## src/rtl/axil_regfile_slave.sv

```systemverilog
// AXI-lite-style register-file slave: independent AW/W/B and AR/R channels, 1-cycle read latency.
// Optional SLVERR responses for out-of-range accesses when AXIL_REGFILE_ERR_RESP_EN is defined.
module axil_regfile_slave #(
  parameter int ADDR_W  = 3,
  parameter int DATA_W  = 4,
  parameter int DEPTH   = 8,
  parameter int LED_IDX = 0
) (
  input  logic              clk,
  input  logic              rst,
  input  logic              aw_valid,
  output logic              aw_ready,
  input  logic [ADDR_W-1:0] aw_addr,
  input  logic              w_valid,
  output logic              w_ready,
  input  logic [DATA_W-1:0] w_data,
  output logic              b_valid,
  input  logic              b_ready,
  output logic [1:0]        b_resp,
  input  logic              ar_valid,
  output logic              ar_ready,
  input  logic [ADDR_W-1:0] ar_addr,
  output logic              r_valid,
  input  logic              r_ready,
  output logic [DATA_W-1:0] r_data,
  output logic [1:0]        r_resp,
  output logic [DATA_W-1:0] led_reg
);

`ifdef AXIL_REGFILE_ERR_RESP_EN
  localparam logic [1:0] OOR_RESP = 2'b10;
`else
  localparam logic [1:0] OOR_RESP = 2'b00;
`endif

  typedef enum logic [1:0] {W_IDLE, W_HAVE_AW, W_HAVE_W, W_RESP} wstate_t;
  typedef enum logic {R_IDLE, R_VALID} rstate_t;

  wstate_t             wstate_q, wstate_d;
  rstate_t             rstate_q, rstate_d;
  logic [ADDR_W-1:0]   aw_addr_q, aw_addr_d;
  logic [DATA_W-1:0]   w_data_q, w_data_d;
  logic [1:0]          b_resp_q, b_resp_d;
  logic [DATA_W-1:0]   r_data_q, r_data_d;
  logic [1:0]          r_resp_q, r_resp_d;
  logic [DATA_W-1:0]   led_q;
  logic [DATA_W-1:0]   mem_q [DEPTH];
  logic [DATA_W-1:0]   mem_d [DEPTH];

  logic                aw_hs, w_hs, ar_hs, commit, cm_hit, rd_hit;
  logic [ADDR_W-1:0]   cm_addr;
  logic [DATA_W-1:0]   cm_data, rd_data;

  assign aw_ready = !rst && (wstate_q == W_IDLE || wstate_q == W_HAVE_W);
  assign w_ready  = !rst && (wstate_q == W_IDLE || wstate_q == W_HAVE_AW);
  assign b_valid  = !rst && (wstate_q == W_RESP);
  assign ar_ready = !rst && (rstate_q == R_IDLE);
  assign r_valid  = !rst && (rstate_q == R_VALID);
  assign b_resp   = b_resp_q;
  assign r_data   = r_data_q;
  assign r_resp   = r_resp_q;
  assign led_reg  = led_q;

  assign aw_hs = aw_valid && aw_ready;
  assign w_hs  = w_valid && w_ready;
  assign ar_hs = ar_valid && ar_ready;

  // Whichever half arrived earlier comes from its latch, the other straight from the bus.
  assign cm_addr = (wstate_q == W_HAVE_AW) ? aw_addr_q : aw_addr;
  assign cm_data = (wstate_q == W_HAVE_W)  ? w_data_q  : w_data;

  always_comb begin
    wstate_d  = wstate_q;
    aw_addr_d = aw_addr_q;
    w_data_d  = w_data_q;
    b_resp_d  = b_resp_q;
    commit    = 1'b0;
    case (wstate_q)
      W_IDLE: begin
        if (aw_hs && w_hs) begin
          commit    = 1'b1;
          wstate_d  = W_RESP;
        end else if (aw_hs) begin
          aw_addr_d = aw_addr;
          wstate_d  = W_HAVE_AW;
        end else if (w_hs) begin
          w_data_d  = w_data;
          wstate_d  = W_HAVE_W;
        end
      end
      W_HAVE_AW: if (w_hs) begin
        commit   = 1'b1;
        wstate_d = W_RESP;
      end
      W_HAVE_W: if (aw_hs) begin
        commit   = 1'b1;
        wstate_d = W_RESP;
      end
      W_RESP: if (b_ready) wstate_d = W_IDLE;
      default: wstate_d = W_IDLE;
    endcase

    cm_hit = 1'b0;
    for (int i = 0; i < DEPTH; i++) begin
      mem_d[i] = mem_q[i];
      if (cm_addr == ADDR_W'(i)) begin
        cm_hit = 1'b1;
        if (commit) mem_d[i] = cm_data;
      end
    end
    if (commit) b_resp_d = cm_hit ? 2'b00 : OOR_RESP;
  end

  always_comb begin
    rstate_d = rstate_q;
    r_data_d = r_data_q;
    r_resp_d = r_resp_q;
    rd_hit   = 1'b0;
    rd_data  = '0;
    // Reads sample mem_q, so a same-edge write is not yet visible.
    for (int i = 0; i < DEPTH; i++) begin
      if (ar_addr == ADDR_W'(i)) begin
        rd_hit  = 1'b1;
        rd_data = mem_q[i];
      end
    end
    case (rstate_q)
      R_IDLE: if (ar_hs) begin
        r_data_d = rd_data;
        r_resp_d = rd_hit ? 2'b00 : OOR_RESP;
        rstate_d = R_VALID;
      end
      R_VALID: if (r_ready) rstate_d = R_IDLE;
      default: rstate_d = R_IDLE;
    endcase
  end

  always_ff @(posedge clk) begin
    if (rst) begin
      wstate_q  <= W_IDLE;
      rstate_q  <= R_IDLE;
      aw_addr_q <= '0;
      w_data_q  <= '0;
      b_resp_q  <= 2'b00;
      r_data_q  <= '0;
      r_resp_q  <= 2'b00;
      led_q     <= '0;
      for (int i = 0; i < DEPTH; i++) mem_q[i] <= '0;
    end else begin
      wstate_q  <= wstate_d;
      rstate_q  <= rstate_d;
      aw_addr_q <= aw_addr_d;
      w_data_q  <= w_data_d;
      b_resp_q  <= b_resp_d;
      r_data_q  <= r_data_d;
      r_resp_q  <= r_resp_d;
      led_q     <= mem_q[LED_IDX];
      for (int i = 0; i < DEPTH; i++) mem_q[i] <= mem_d[i];
    end
  end

endmodule

```

## config.mk

```make
export PLATFORM = asap7
export DESIGN_NAME = axil_regfile_slave
export DESIGN_NICKNAME = d
export VERILOG_FILES = /design/src/rtl/axil_regfile_slave.sv
export SDC_FILE = /design/constraint.sdc
export NUM_CORES = 1
export LEC_CHECK = 0
export ABC_AREA = 1
export BUFFER_PORTS_ARGS = -buffer_cell BUFx2_ASAP7_75t_R
export CORE_MARGIN = 1
export CORE_UTILIZATION = 25
export CORNER = TC
export CTS_CLUSTER_SIZE = 8
export DETAILED_ROUTE_END_ITERATION = 7
export MAX_ROUTING_LAYER = M5
export PLACE_DENSITY = 0.49
export SLEW_MARGIN = 20
export SYNTH_ARGS = -nofsm -noshare
export SYNTH_HDL_FRONTEND = slang
export SYNTH_SLANG_ARGS = --single-unit
```

## constraint.sdc

```tcl
# times in ps, capacitances in fF
create_clock -name clk -period 575 [get_ports clk]
set_input_delay 172.5 -clock clk [delete_from_list [all_inputs] [get_ports clk]]
set_output_delay 172.5 -clock clk [all_outputs]
set_load 0.5 [all_outputs]
```

# Yosys cells after proc, flatten, opt, wreduce, memory -nomap -nowiden
# Memory sizes are Yosys's and may differ from the RTL's.
# Index checks and enable logic that the tools add are counted.
[totals]
word_cells = 109
inputBits = 17
mem_count = 1
out_inout_bits = 17
ram_bits = 32
reg_bits = 18
[mem_list]
columns = ["name", "depth", "word_bits", "rd", "rd_clocked_by_memory_dff", "write_ports", "line_no", "text"]
rows = [
  ["mem_q", 8, 4, 8, 0, 8, "47", "logic [DATA_W-1:0] mem_q [DEPTH];"],
]
[op_classes]
muxes = 51
n_reduce_logical = 19
eq_ne = 21
bitwise = 11
[ops]
columns = ["cell", "n"]
rows = [
  ["$mux W4", 33],
  ["$eq A3 B3 Y1 const B", 8],
  ["$eq A3 B2 Y1 const B", 4],
  ["$mux W2", 6],
  ["$logic_and A1 B1 Y1", 9],
  ["$mux W1", 8],
  ["$or A1 B1 Y1", 8],
  ["$pmux W2 S4", 1],
  ["$reduce_and A4 Y1", 2],
  ["$eq A3 B1 Y1 const B", 2],
  ["$logic_not A3 Y1", 2],
  ["$ne A2 B2 Y1 const B", 3],
  ["$eq A2 B2 Y1 const B", 2],
  ["$ne A4 B3 Y1 const B", 1],
  ["$mux W3", 1],
  ["$not A1 Y1", 3],
  ["$pmux W1 S3", 1],
  ["$reduce_and A3 Y1", 1],
  ["$eq A2 B1 Y1 const B", 1],
  ["$logic_not A2 Y1", 1],
  ["$logic_or A1 B1 Y1", 2],
  ["$pmux W1 S2", 1],
  ["$reduce_and A2 Y1", 1],
  ["$logic_not A1 Y1", 1],
]

# Longest topological paths before layout
# Gate-level depths: netlist of the first run.
[depth]
depth_word = 10
mapped_depth = 10
depth_no_buf = 8

# Worst setup path after synthesis of the first run
# OpenSTA, ideal clock, no wires.
[synth_path]
path_kind = "input to output"
start = "in rst"
end = "out ar_ready"
path_buffers = 2
stages = 4
slack_ps = 137.2
arrival_ps = 265.3
t_required_ps = 402.5
path_cell_list = "BUFx4f INVx2 BUFx2 AND2x2"
[synth_via]
elab_chain_cells = 2
[synth_lines]
columns = ["item", "line_no", "text"]
rows = [
  ["from (decl)", "10", "input logic rst,"],
  ["$logic_not A1 Y1", "57", "assign ar_ready = !rst && (rstate_q == R_IDLE);"],
  ["$logic_and A1 B1 Y1", "57", ""],
  ["to (decl)", "21", "output logic ar_ready,"],
]
# Every way passes these cells.

# Worst setup path after layout of the first run
# Same ends and word-level chain as after synthesis.

==> results of run 1 <==
==> report_power, final <==
group	leakage [uW]	internal, uW	switching, uW
Combinational	0.0266	11.4	28.2
Sequential	0.0110	106	3.43
Clock	0.00211	51.1	35.9
Total	0.0397	169	67.6
==> kinds of logic after synthesis <==
kind of cell	count (synthesis)
buf+inv	75
flops	50
other cells	1
simple gates	129
compound gates	107
==> cell usage after synthesis <==
library cell  number
NAND2x1           64
DFFHQNx1          50
INVx1             49
OAI21x1           43
AOI21x1           42
NOR2x1            22
BUFx2             12
NAND2x2           12
AO21x1            11
NOR2x2             9
AND3x1             7
BUFx3              6
NAND3x1            6
OA211x2            5
BUFx12f            4
AND4x1             3
OA21x2             3
AND2x2             2
AOI211x1           2
OR3x1              2
BUFx4f             1
INVx2              1
INVx5              1
INVx8              1
NOR3x1             1
OAI22x1            1
OR4x1              1
TIELOx1            1
==> layer usage <==
metal	track usage [%]	routed length [um]	vias to the layer above	part of all wire (%)
M1	-	-	1178	-
M2	11.0	398	1487	50
M3	7.62	357	70	44
M4	1.29	32	17	4.0
M5	1.00	15	0	1.9
M6	-	0	0	0
M7	-	0	-	0
==> final timing paths <==
check	cells past startpoint	to	start	slack [ps]
setup / recovery	4	ar_ready	rst	123
hold / removal	1	led_reg[0]$_SDFF_PP0_	mem_q[0][0]$_SDFFE_PP0P_	54
setup reg to reg	7	mem_q[0][6]$_SDFFE_PP0P_	wstate_q[1]$_SDFFE_PP0P_	221
hold reg to reg	1	led_reg[0]$_SDFF_PP0_	mem_q[0][0]$_SDFFE_PP0P_	54
==> cell type report <==
class	count	area [um2]
sequential	50	14.6
clock inverter	1	0.0729
inverter	52	2.45
tie	4	0.175
timing repair buffer	30	2.20
fill	844	127
clock buffer	7	1.39
multi-input combinational	236	25.3
tap	98	2.86
==> through the flow <==
step	cell area (um2)	hold WS [ps]
floorplan	45.1	53.1
global placement	47.6	55.3
detailed placement	47.6	55.0
CTS	49.1	54.8
global route	49.1	55.7
finish	49.1	54.1
==> worst max-delay path: stages <==
cell,delay (ps)
BUFx2,24
INVx2,34
AND2x2,30
BUFx2,17
==> impl_metrics.yaml, run 1 <==
status:
  outcome: "completed"
cts:
  clock-sinks: 50
  clkTransAtPathRegs_ps: 30
  post-cts-setup-buffers: 0
  clockBufferDepth: 2
  clockRootBuffer: "BUFx4"
  cts_tree: "built"
  clock_latency_ps: 60
  post_cts_resized: 0
  holdBufCountCts: 0
  htree_levels: 2
  cts_buffers: 5
timing:
  relSlewSlack_pct: 44.9
  finalHoldViolCount: 0
  setup_viol: 0
  worst_slack_ps: 123
  max_freq_mhz: 2210
  finalCritPeriodShare_pct: 78.7
  tns_ps: 0
  rsz0062_at_grt: "false"
  fin_skew_ps: 3.51
  worst_pin_slew_ps: 176
  finalCriticalPeriod_ps: 452
  finalMaxSlewViolations: 0
flow_run:
  max-cap-violations: 0
grt:
  globalRouteOverflowTotal: 0
  grt_pass1_wl_um: 1310
  grt_usage_pct: 5.57
  grt_max_degree: 41
  grt_pass1_vias: 2720
pwr:
  power_density_nw_per_um2: 4810
  vdd_drop_max_v: 0.00141
  p_leak_uw: 0.0397
  p_total_uw: 236
floorplanning:
  rows: 49
  pin_count: 34
  start_util_pct: 25.5
  die-area_um2: 238
  die_w_um: 15.4
  core-area_um2: 176
  fp.dieH_um: 15.4
final_layout:
  max_flop_register: "mem_q"
  final_core_util_pct: 27.8
  layout-drive-gt1-share_pct: 18.9
  final_nets: 396
  largest_reg_flops: 32
  area_growth_pct: 9.08
  final_cell_mix: "NAND2x1 (64), DFFHQNx1 (50), INVx1 (49)"
  antenna_cells: 0
  layout_commonest_cell: "NAND2x1"
  instances_no_fill: 478
worst_setup_path:
  path_max_fanout: 14
  worstPathRequired_ps: 403
  startpoint_type: "primary input"
  arrival_ps: 280
  endpoint_kind: "output port"
  crit_type: "primary input to output port"
synthesis:
  syn_area_um2: 45.0
  synthTopCellsByArea: "DFFHQNx1 (32%), NAND2x1 (12%), OAI21x1 (11%)"
  yosysSeqAreaShare_pct: 32.4
  yosys.area_share.simple_pct: 29.1
  synth_cell_types: 28
  ys_seq_elements: 50
  synth-xor-area-share_pct: 0
  synthCells: 362
  yosysTopAreaCellShare_pct: 32.4
  ys_warn_count: 1
  yosysTopAreaCell: "DFFHQNx1"
  synth_fa_ha_area_share_pct: 0
  syn-mean-instance-area_um2: 0.124
  synth_comb_area_leader: "simple AND/OR/NAND/NOR gates"
  synth_compound_area_share_pct: 27.3
route:
  drtIter0Drc: 49
  wl_per_cell_um: 1.68
  vias: 2752
  post_drt_via_cell_ratio: 5.76
  drt-total-wl_um: 804
  drcViolationCount: 0
  ant_nets: 0
  first_pass_iters: 4
place:
  dp_hpwl_um: 625
  place.gp.congestion: 0.557
  dp_slack_ps: 122
  io_buffers: 29
  place_inst: 470
hold_path:
  min_path_type: "register to register"
Note: power is estimated with default switching activity, not from simulation.
==> inputs of run 2 (changes only) <==
ABC_AREA = 0   (was 1)
PLACE_DENSITY = 0.5   (was 0.49)
clock period = 431 ps   (was 575 ps; I/O delays follow)
==> run 2 against run 1 <==
Compared with the run above:
- hold slack better by 4.3 ps
- combinational power is 7.3% higher
- first-iteration DRC count is 71% higher
- largest power group unchanged
==> impl_metrics.yaml, run 2 <==
worst_setup_path:
  r2r-start: "wstate_q[0]$_SDFFE_PP0P_"
  worstPathRequired_ps: 302
  endpoint_kind: "output port"
  rr_endpoint: "mem_q[0][20]$_SDFFE_PP0P_"
  arrival_ps: 240
  crit_type: "primary input to output port"
  path_max_fanout: 18
  r2r_slack_ps: 110
  rr_worst_depth: 5
  startpoint_type: "primary input"
grt:
  globalRouteOverflowTotal: 0
  grt_usage_pct: 6.41
  grt_pass1_wl_um: 1320
  grt_max_degree: 35
  grt_pass1_vias: 2579
final_layout:
  instances_no_fill: 430
  antenna_cells: 0
  final_cell_mix: "DFFHQNx1 (50), NOR2x1 (36), AND3x1 (34)"
  layout_commonest_cell: "DFFHQNx1"
  largest_reg_flops: 32
  layout-drive-gt1-share_pct: 31.7
  final_nets: 356
  area_growth_pct: 7.75
  nFillCells: 740
  max_flop_register: "mem_q"
synthesis:
  ys_warn_count: 1
  ys.flop_type: "DFFHQNx1"
  syn-mean-instance-area_um2: 0.121
  synthTopCellsByArea: "DFFHQNx1 (37%), AO21x2 (8.3%), NOR2x1 (8.0%)"
  ys_seq_elements: 50
  synth_cell_types: 26
  synth_most_common_cell: "DFFHQNx1"
  syn_area_um2: 39.5
  yosysTopAreaCell: "DFFHQNx1"
  synthCells: 327
  yosysSeqAreaShare_pct: 36.9
  synthArstFlopShare_pct: 0
  synthTopCellsByCount: "DFFHQNx1 (50), NOR2x1 (36), AND3x1 (34)"
  yosysTopAreaCellShare_pct: 36.9
timing:
  fin_skew_ps: 3.41
  finalHoldViolCount: 0
  max_freq_mhz: 2700
  tns_ps: 0
  finalCritPeriodShare_pct: 85.8
  finalCriticalPeriod_ps: 370
  worst_pin_slew_ps: 138
  relSlewSlack_pct: 56.7
  worst_slack_ps: 61.2
  setup_viol: 0
  finalMaxSlewViolations: 0
  rsz0062_at_grt: "false"
route:
  drt-total-wl_um: 836
  vias: 2771
  wl_per_cell_um: 1.94
  post_drt_via_cell_ratio: 6.44
  drtIter0Drc: 84
  drcViolationCount: 0
  first_pass_iters: 4
  ant_nets: 0
pwr:
  p_leak_uw: 0.0369
  power_density_nw_per_um2: 6020
  vdd_drop_max_v: 0.00142
place:
  dp_slack_ps: 62.5
  place.gp.congestion: 0.549
  io_buffers: 29
  dp_hpwl_um: 600
  place_inst: 424
cts:
  holdBufCountCts: 0
  clockRootBuffer: "BUFx4"
  cts_tree: "built"
  clock_latency_ps: 58
  clockBufferDepth: 2
  post-cts-setup-buffers: 0
  htree_levels: 2
  clkTransAtPathRegs_ps: 25
  post_cts_resized: 0
  cts_buffers: 5
  clock-sinks: 50
floorplanning:
  pin_count: 34
  rows: 46
  fp.dieH_um: 14.6
  start_util_pct: 25.4
  die_w_um: 14.6
  die-area_um2: 212
  core-area_um2: 156
hold_path:
  min_to: "led_reg[2]$_SDFF_PP0_"
  min_from: "mem_q[0][2]$_SDFFE_PP0P_"
  holdPathStages: 1
  min_path_type: "register to register"
status:
  outcome: "completed"
flow_run:
  max-cap-violations: 0
==> run 2: changes by cell type after synthesis, sizes merged, moves of 7 or more <==
cell   before  now
NAND2      76   27
AOI21      42    0
OAI21      43    3
AO21       11   44
AND3        7   34
INV        52   33
OA211       5   19
OR4         1   11
OR3         2   11
AND4        3   10
==> run 2: worst max path at each step <==
stage / startpoint / end / slack (ps) / cells after the start
floorplan: rst / w_ready / 86 / 4
global placement: rst / aw_ready / 65 / 5
detailed placement: rst / aw_ready / 62 / 5
CTS: rst / aw_ready / 62 / 5
global route: rst / aw_ready / 55 / 5
finish: rst / aw_ready / 61 / 5
==> run 2: final cells by class <==
cell class | count | area, um2 | share of cell area, %
flip-flops and latches | 50 | 14.6 | 34.3
clock buffers | 6 | 0.627 | 1.47
tie cells | 4 | 0.175 | 0.411
inverters | 33 | 1.50 | 3.53
multi-input cells | 214 | 20.7 | 48.6
well taps | 92 | 2.68 | 6.30
repair buffers | 31 | 2.29 | 5.38
==> run 2: critical path, cell delays in order <==
cell	delay [ps]
BUFx2	21
INVx2	28
NAND2x1	27
INVx1	13
BUFx2	20
==> run 2: where the power goes <==
group	switching (uW)	leakage, uW	total (uW)	internal [uW]
combinational	25.2	0.0252	42.5	17.2
sequential	4.67	0.0110	147	142
clock	41.3	0.000733	66.8	25.5
total	71.1	0.0369	256	185
==> run 2: per-stage QoR <==
| stage | instance area (um2) | hold WS [ps] | power, uW | util (%) |
|---|---|---|---|---|
| after floorplan | 39.6 | 53.5 | 191 | - |
| after global placement | 41.9 | 58.8 | 196 | 26.9 |
| after detailed placement | 41.9 | 58.7 | 196 | 26.9 |
| after CTS | 42.6 | 59.0 | 258 | 27.4 |
| after global routing | 42.6 | 61.6 | 264 | 27.4 |
| final | 42.6 | 58.4 | 256 | 27.4 |
==> run 2: cell families (layout without fill, tap and decap cells) <==
logic type / count (synthesis) / after routing / synth area share (%)
buffers and inverters: 62 / 70 / 10.6
other: 1 / 4 / 0.111
DFF: 50 / 50 / 36.9
AOI/OAI and AO/OA: 77 / 77 / 21.0
and+or+nand+nor: 137 / 137 / 31.4
==> run 2: per-layer routing <==
layer  wire length (um)  global-route usage, %
M7                    0                      -
M2                  379                   11.8
M3                  391                   9.42
M4                   40                   1.23
M5                   25                   1.52
M6                    0                      -
==> inputs of run 3 (changes only) <==
CELL_PAD_IN_SITES_DETAIL_PLACEMENT = 1   (was unset)
CELL_PAD_IN_SITES_GLOBAL_PLACEMENT = 1   (was unset)
CTS_CLUSTER_SIZE = 16   (was 8)
PLACE_DENSITY = 0.58   (was 0.5)
==> run 3 against run 2 <==
Compared with the run above:
- clock skew up 0.33 ps
- via count barely moved
- utilization up 0.10 points
- critical path depth did not move
- setup slack got worse by 3.9 ps
- hold slack lost 1.3 ps
- combinational power increased by 0.9%
- critical endpoint unchanged
- largest power group unchanged
==> impl_metrics.yaml, run 3 (synthesis results as in run 2) <==
pwr:
  p_int_uw: 186
  p_comb_share_pct: 16.4
  vdd_drop_max_v: 0.00140
  power_frac_clock_pct: 27.3
  power_switching_uw: 75.0
  power_density_nw_per_um2: 6110
  swShare_pct: 28.7
  p_leak_uw: 0.0371
  seq_power_share_pct: 56.2
place:
  dp_hpwl_um: 622
  place_area_um2: 42.0
  io_buffers: 29
  place.gp.congestion: 0.538
hold_path:
  min_path_type: "register to register"
  min_from: "mem_q[0][0]$_SDFFE_PP0P_"
  holdPathStages: 1
  min_to: "led_reg[0]$_SDFF_PP0_"
grt:
  grt_usage_pct: 6.74
  grt_max_degree: 25
  grt_pass1_wl_um: 1400
  grt_pass1_vias: 2791
  globalRouteOverflowTotal: 0
route:
  vias: 2772
  drt-total-wl_um: 867
  wl_per_cell_um: 2.01
  drtIter0Drc: 66
  drcViolationCount: 0
  ant_nets: 0
  post_drt_via_cell_ratio: 6.42
  first_pass_iters: 3
floorplanning:
  rows: 46
  pin_count: 34
  fp.dieH_um: 14.6
  core-area_um2: 156
  start_util_pct: 25.4
  die-area_um2: 212
  die_w_um: 14.6
timing:
  setup_viol: 0
  fin_skew_ps: 3.74
  rsz0062_at_grt: "false"
  finalCriticalPeriod_ps: 374
  worst_pin_slew_ps: 103
  tns_ps: 0
  max_freq_mhz: 2680
  finalCritPeriodShare_pct: 86.7
  finalHoldViolCount: 0
  relSlewSlack_pct: 67.9
  finalMaxSlewViolations: 0
final_layout:
  final_cell_mix: "DFFHQNx1 (50), NOR2x1 (36), AND3x1 (34)"
  max_flop_register: "mem_q"
  final_nets: 357
  area_growth_pct: 8.16
  design_area_um2: 42.7
  nFillCells: 863
  largest_reg_flops: 32
  final_core_util_pct: 27.5
  layout_commonest_cell: "DFFHQNx1"
  antenna_cells: 0
  layout-drive-gt1-share_pct: 32.1
worst_setup_path:
  path_max_fanout: 18
  critPathTopFamily: "buffers and inverters"
  arrival_ps: 244
  endpoint_kind: "output port"
  rr_endpoint: "mem_q[0][30]$_SDFFE_PP0P_"
  cp_common_cell: "BUFx2"
  cp_slowest_cell: "INVx2"
  r2r_slack_ps: 108
  r2r-start: "wstate_q[0]$_SDFFE_PP0P_"
  rr_worst_depth: 5
  critPathBufInv: 4
  max_stage_delay_ps: 29
  crit_type: "primary input to output port"
  startpoint_type: "primary input"
  path_cells: "BUFx2 -> INVx2 -> NAND2x1 -> INVx1 -> BUFx2"
  worstPathRequired_ps: 302
cts:
  clock_latency_ps: 59
  holdBufCountCts: 0
  clockRootBuffer: "BUFx4"
  post-cts-setup-buffers: 0
  cts_tree: "built"
  clock-sinks: 50
  clkTransAtPathRegs_ps: 29
  clockBufferDepth: 2
  post_cts_resized: 0
  cts_buffers: 5
  htree_levels: 2
flow_run:
  max-cap-violations: 0
status:
  outcome: "completed"
[run 3: how the worst max path moves through the flow]
stage | start | endpoint | slack [ps] | depth (start not counted)
floorplan | rst | w_ready | 86 | 4
global placement | rst | aw_ready | 61 | 5
detailed placement | rst | aw_ready | 58 | 5
CTS | rst | aw_ready | 57 | 5
global route | rst | aw_ready | 50 | 5
finish | rst | aw_ready | 57 | 5
[run 3: per-stage QoR]
stage	setup WS [ps]	hold WS, ps	instances	total power [uW]
6_report	57.3	57.1	432	261
4_1_cts	57.2	57.9	432	263
2_1_floorplan	85.6	53.5	330	191
5_1_grt	50.3	59.7	432	269
3_3_place_gp	60.8	57.5	425	196
3_5_place_dp	57.6	57.4	425	196
[run 3: power by group through the flow]
stage / clock network (uW) / registers, uW / logic [uW]
final: 71.3 / 147 / 42.9
after global routing: 76.8 / 147 / 45.6
after CTS: 72.7 / 147 / 43.3
after detailed placement: 0 / 153 / 43.2
after global placement: 0 / 153 / 42.8
after floorplan: 0 / 151 / 40.0
[run 3: cell type report]
class | count | area, um2 | area share [%]
clock buffers | 6 | 0.627 | 1.47
inverters | 33 | 1.50 | 3.52
flip-flops and latches | 50 | 14.6 | 34.1
tie cells | 4 | 0.175 | 0.410
repair buffers | 32 | 2.38 | 5.56
well taps | 92 | 2.68 | 6.28
multi-input cells | 214 | 20.7 | 48.5
clock inverters | 1 | 0.0729 | 0.171
[run 3: metal layers]
metal	global-route usage, %	wire length (um)	vias to the layer above
M6	-	0	0
M7	-	0	-
M4	1.27	32	20
M5	1.44	21	0
M1	-	-	1125
M3	9.70	393	88
M2	12.8	420	1539
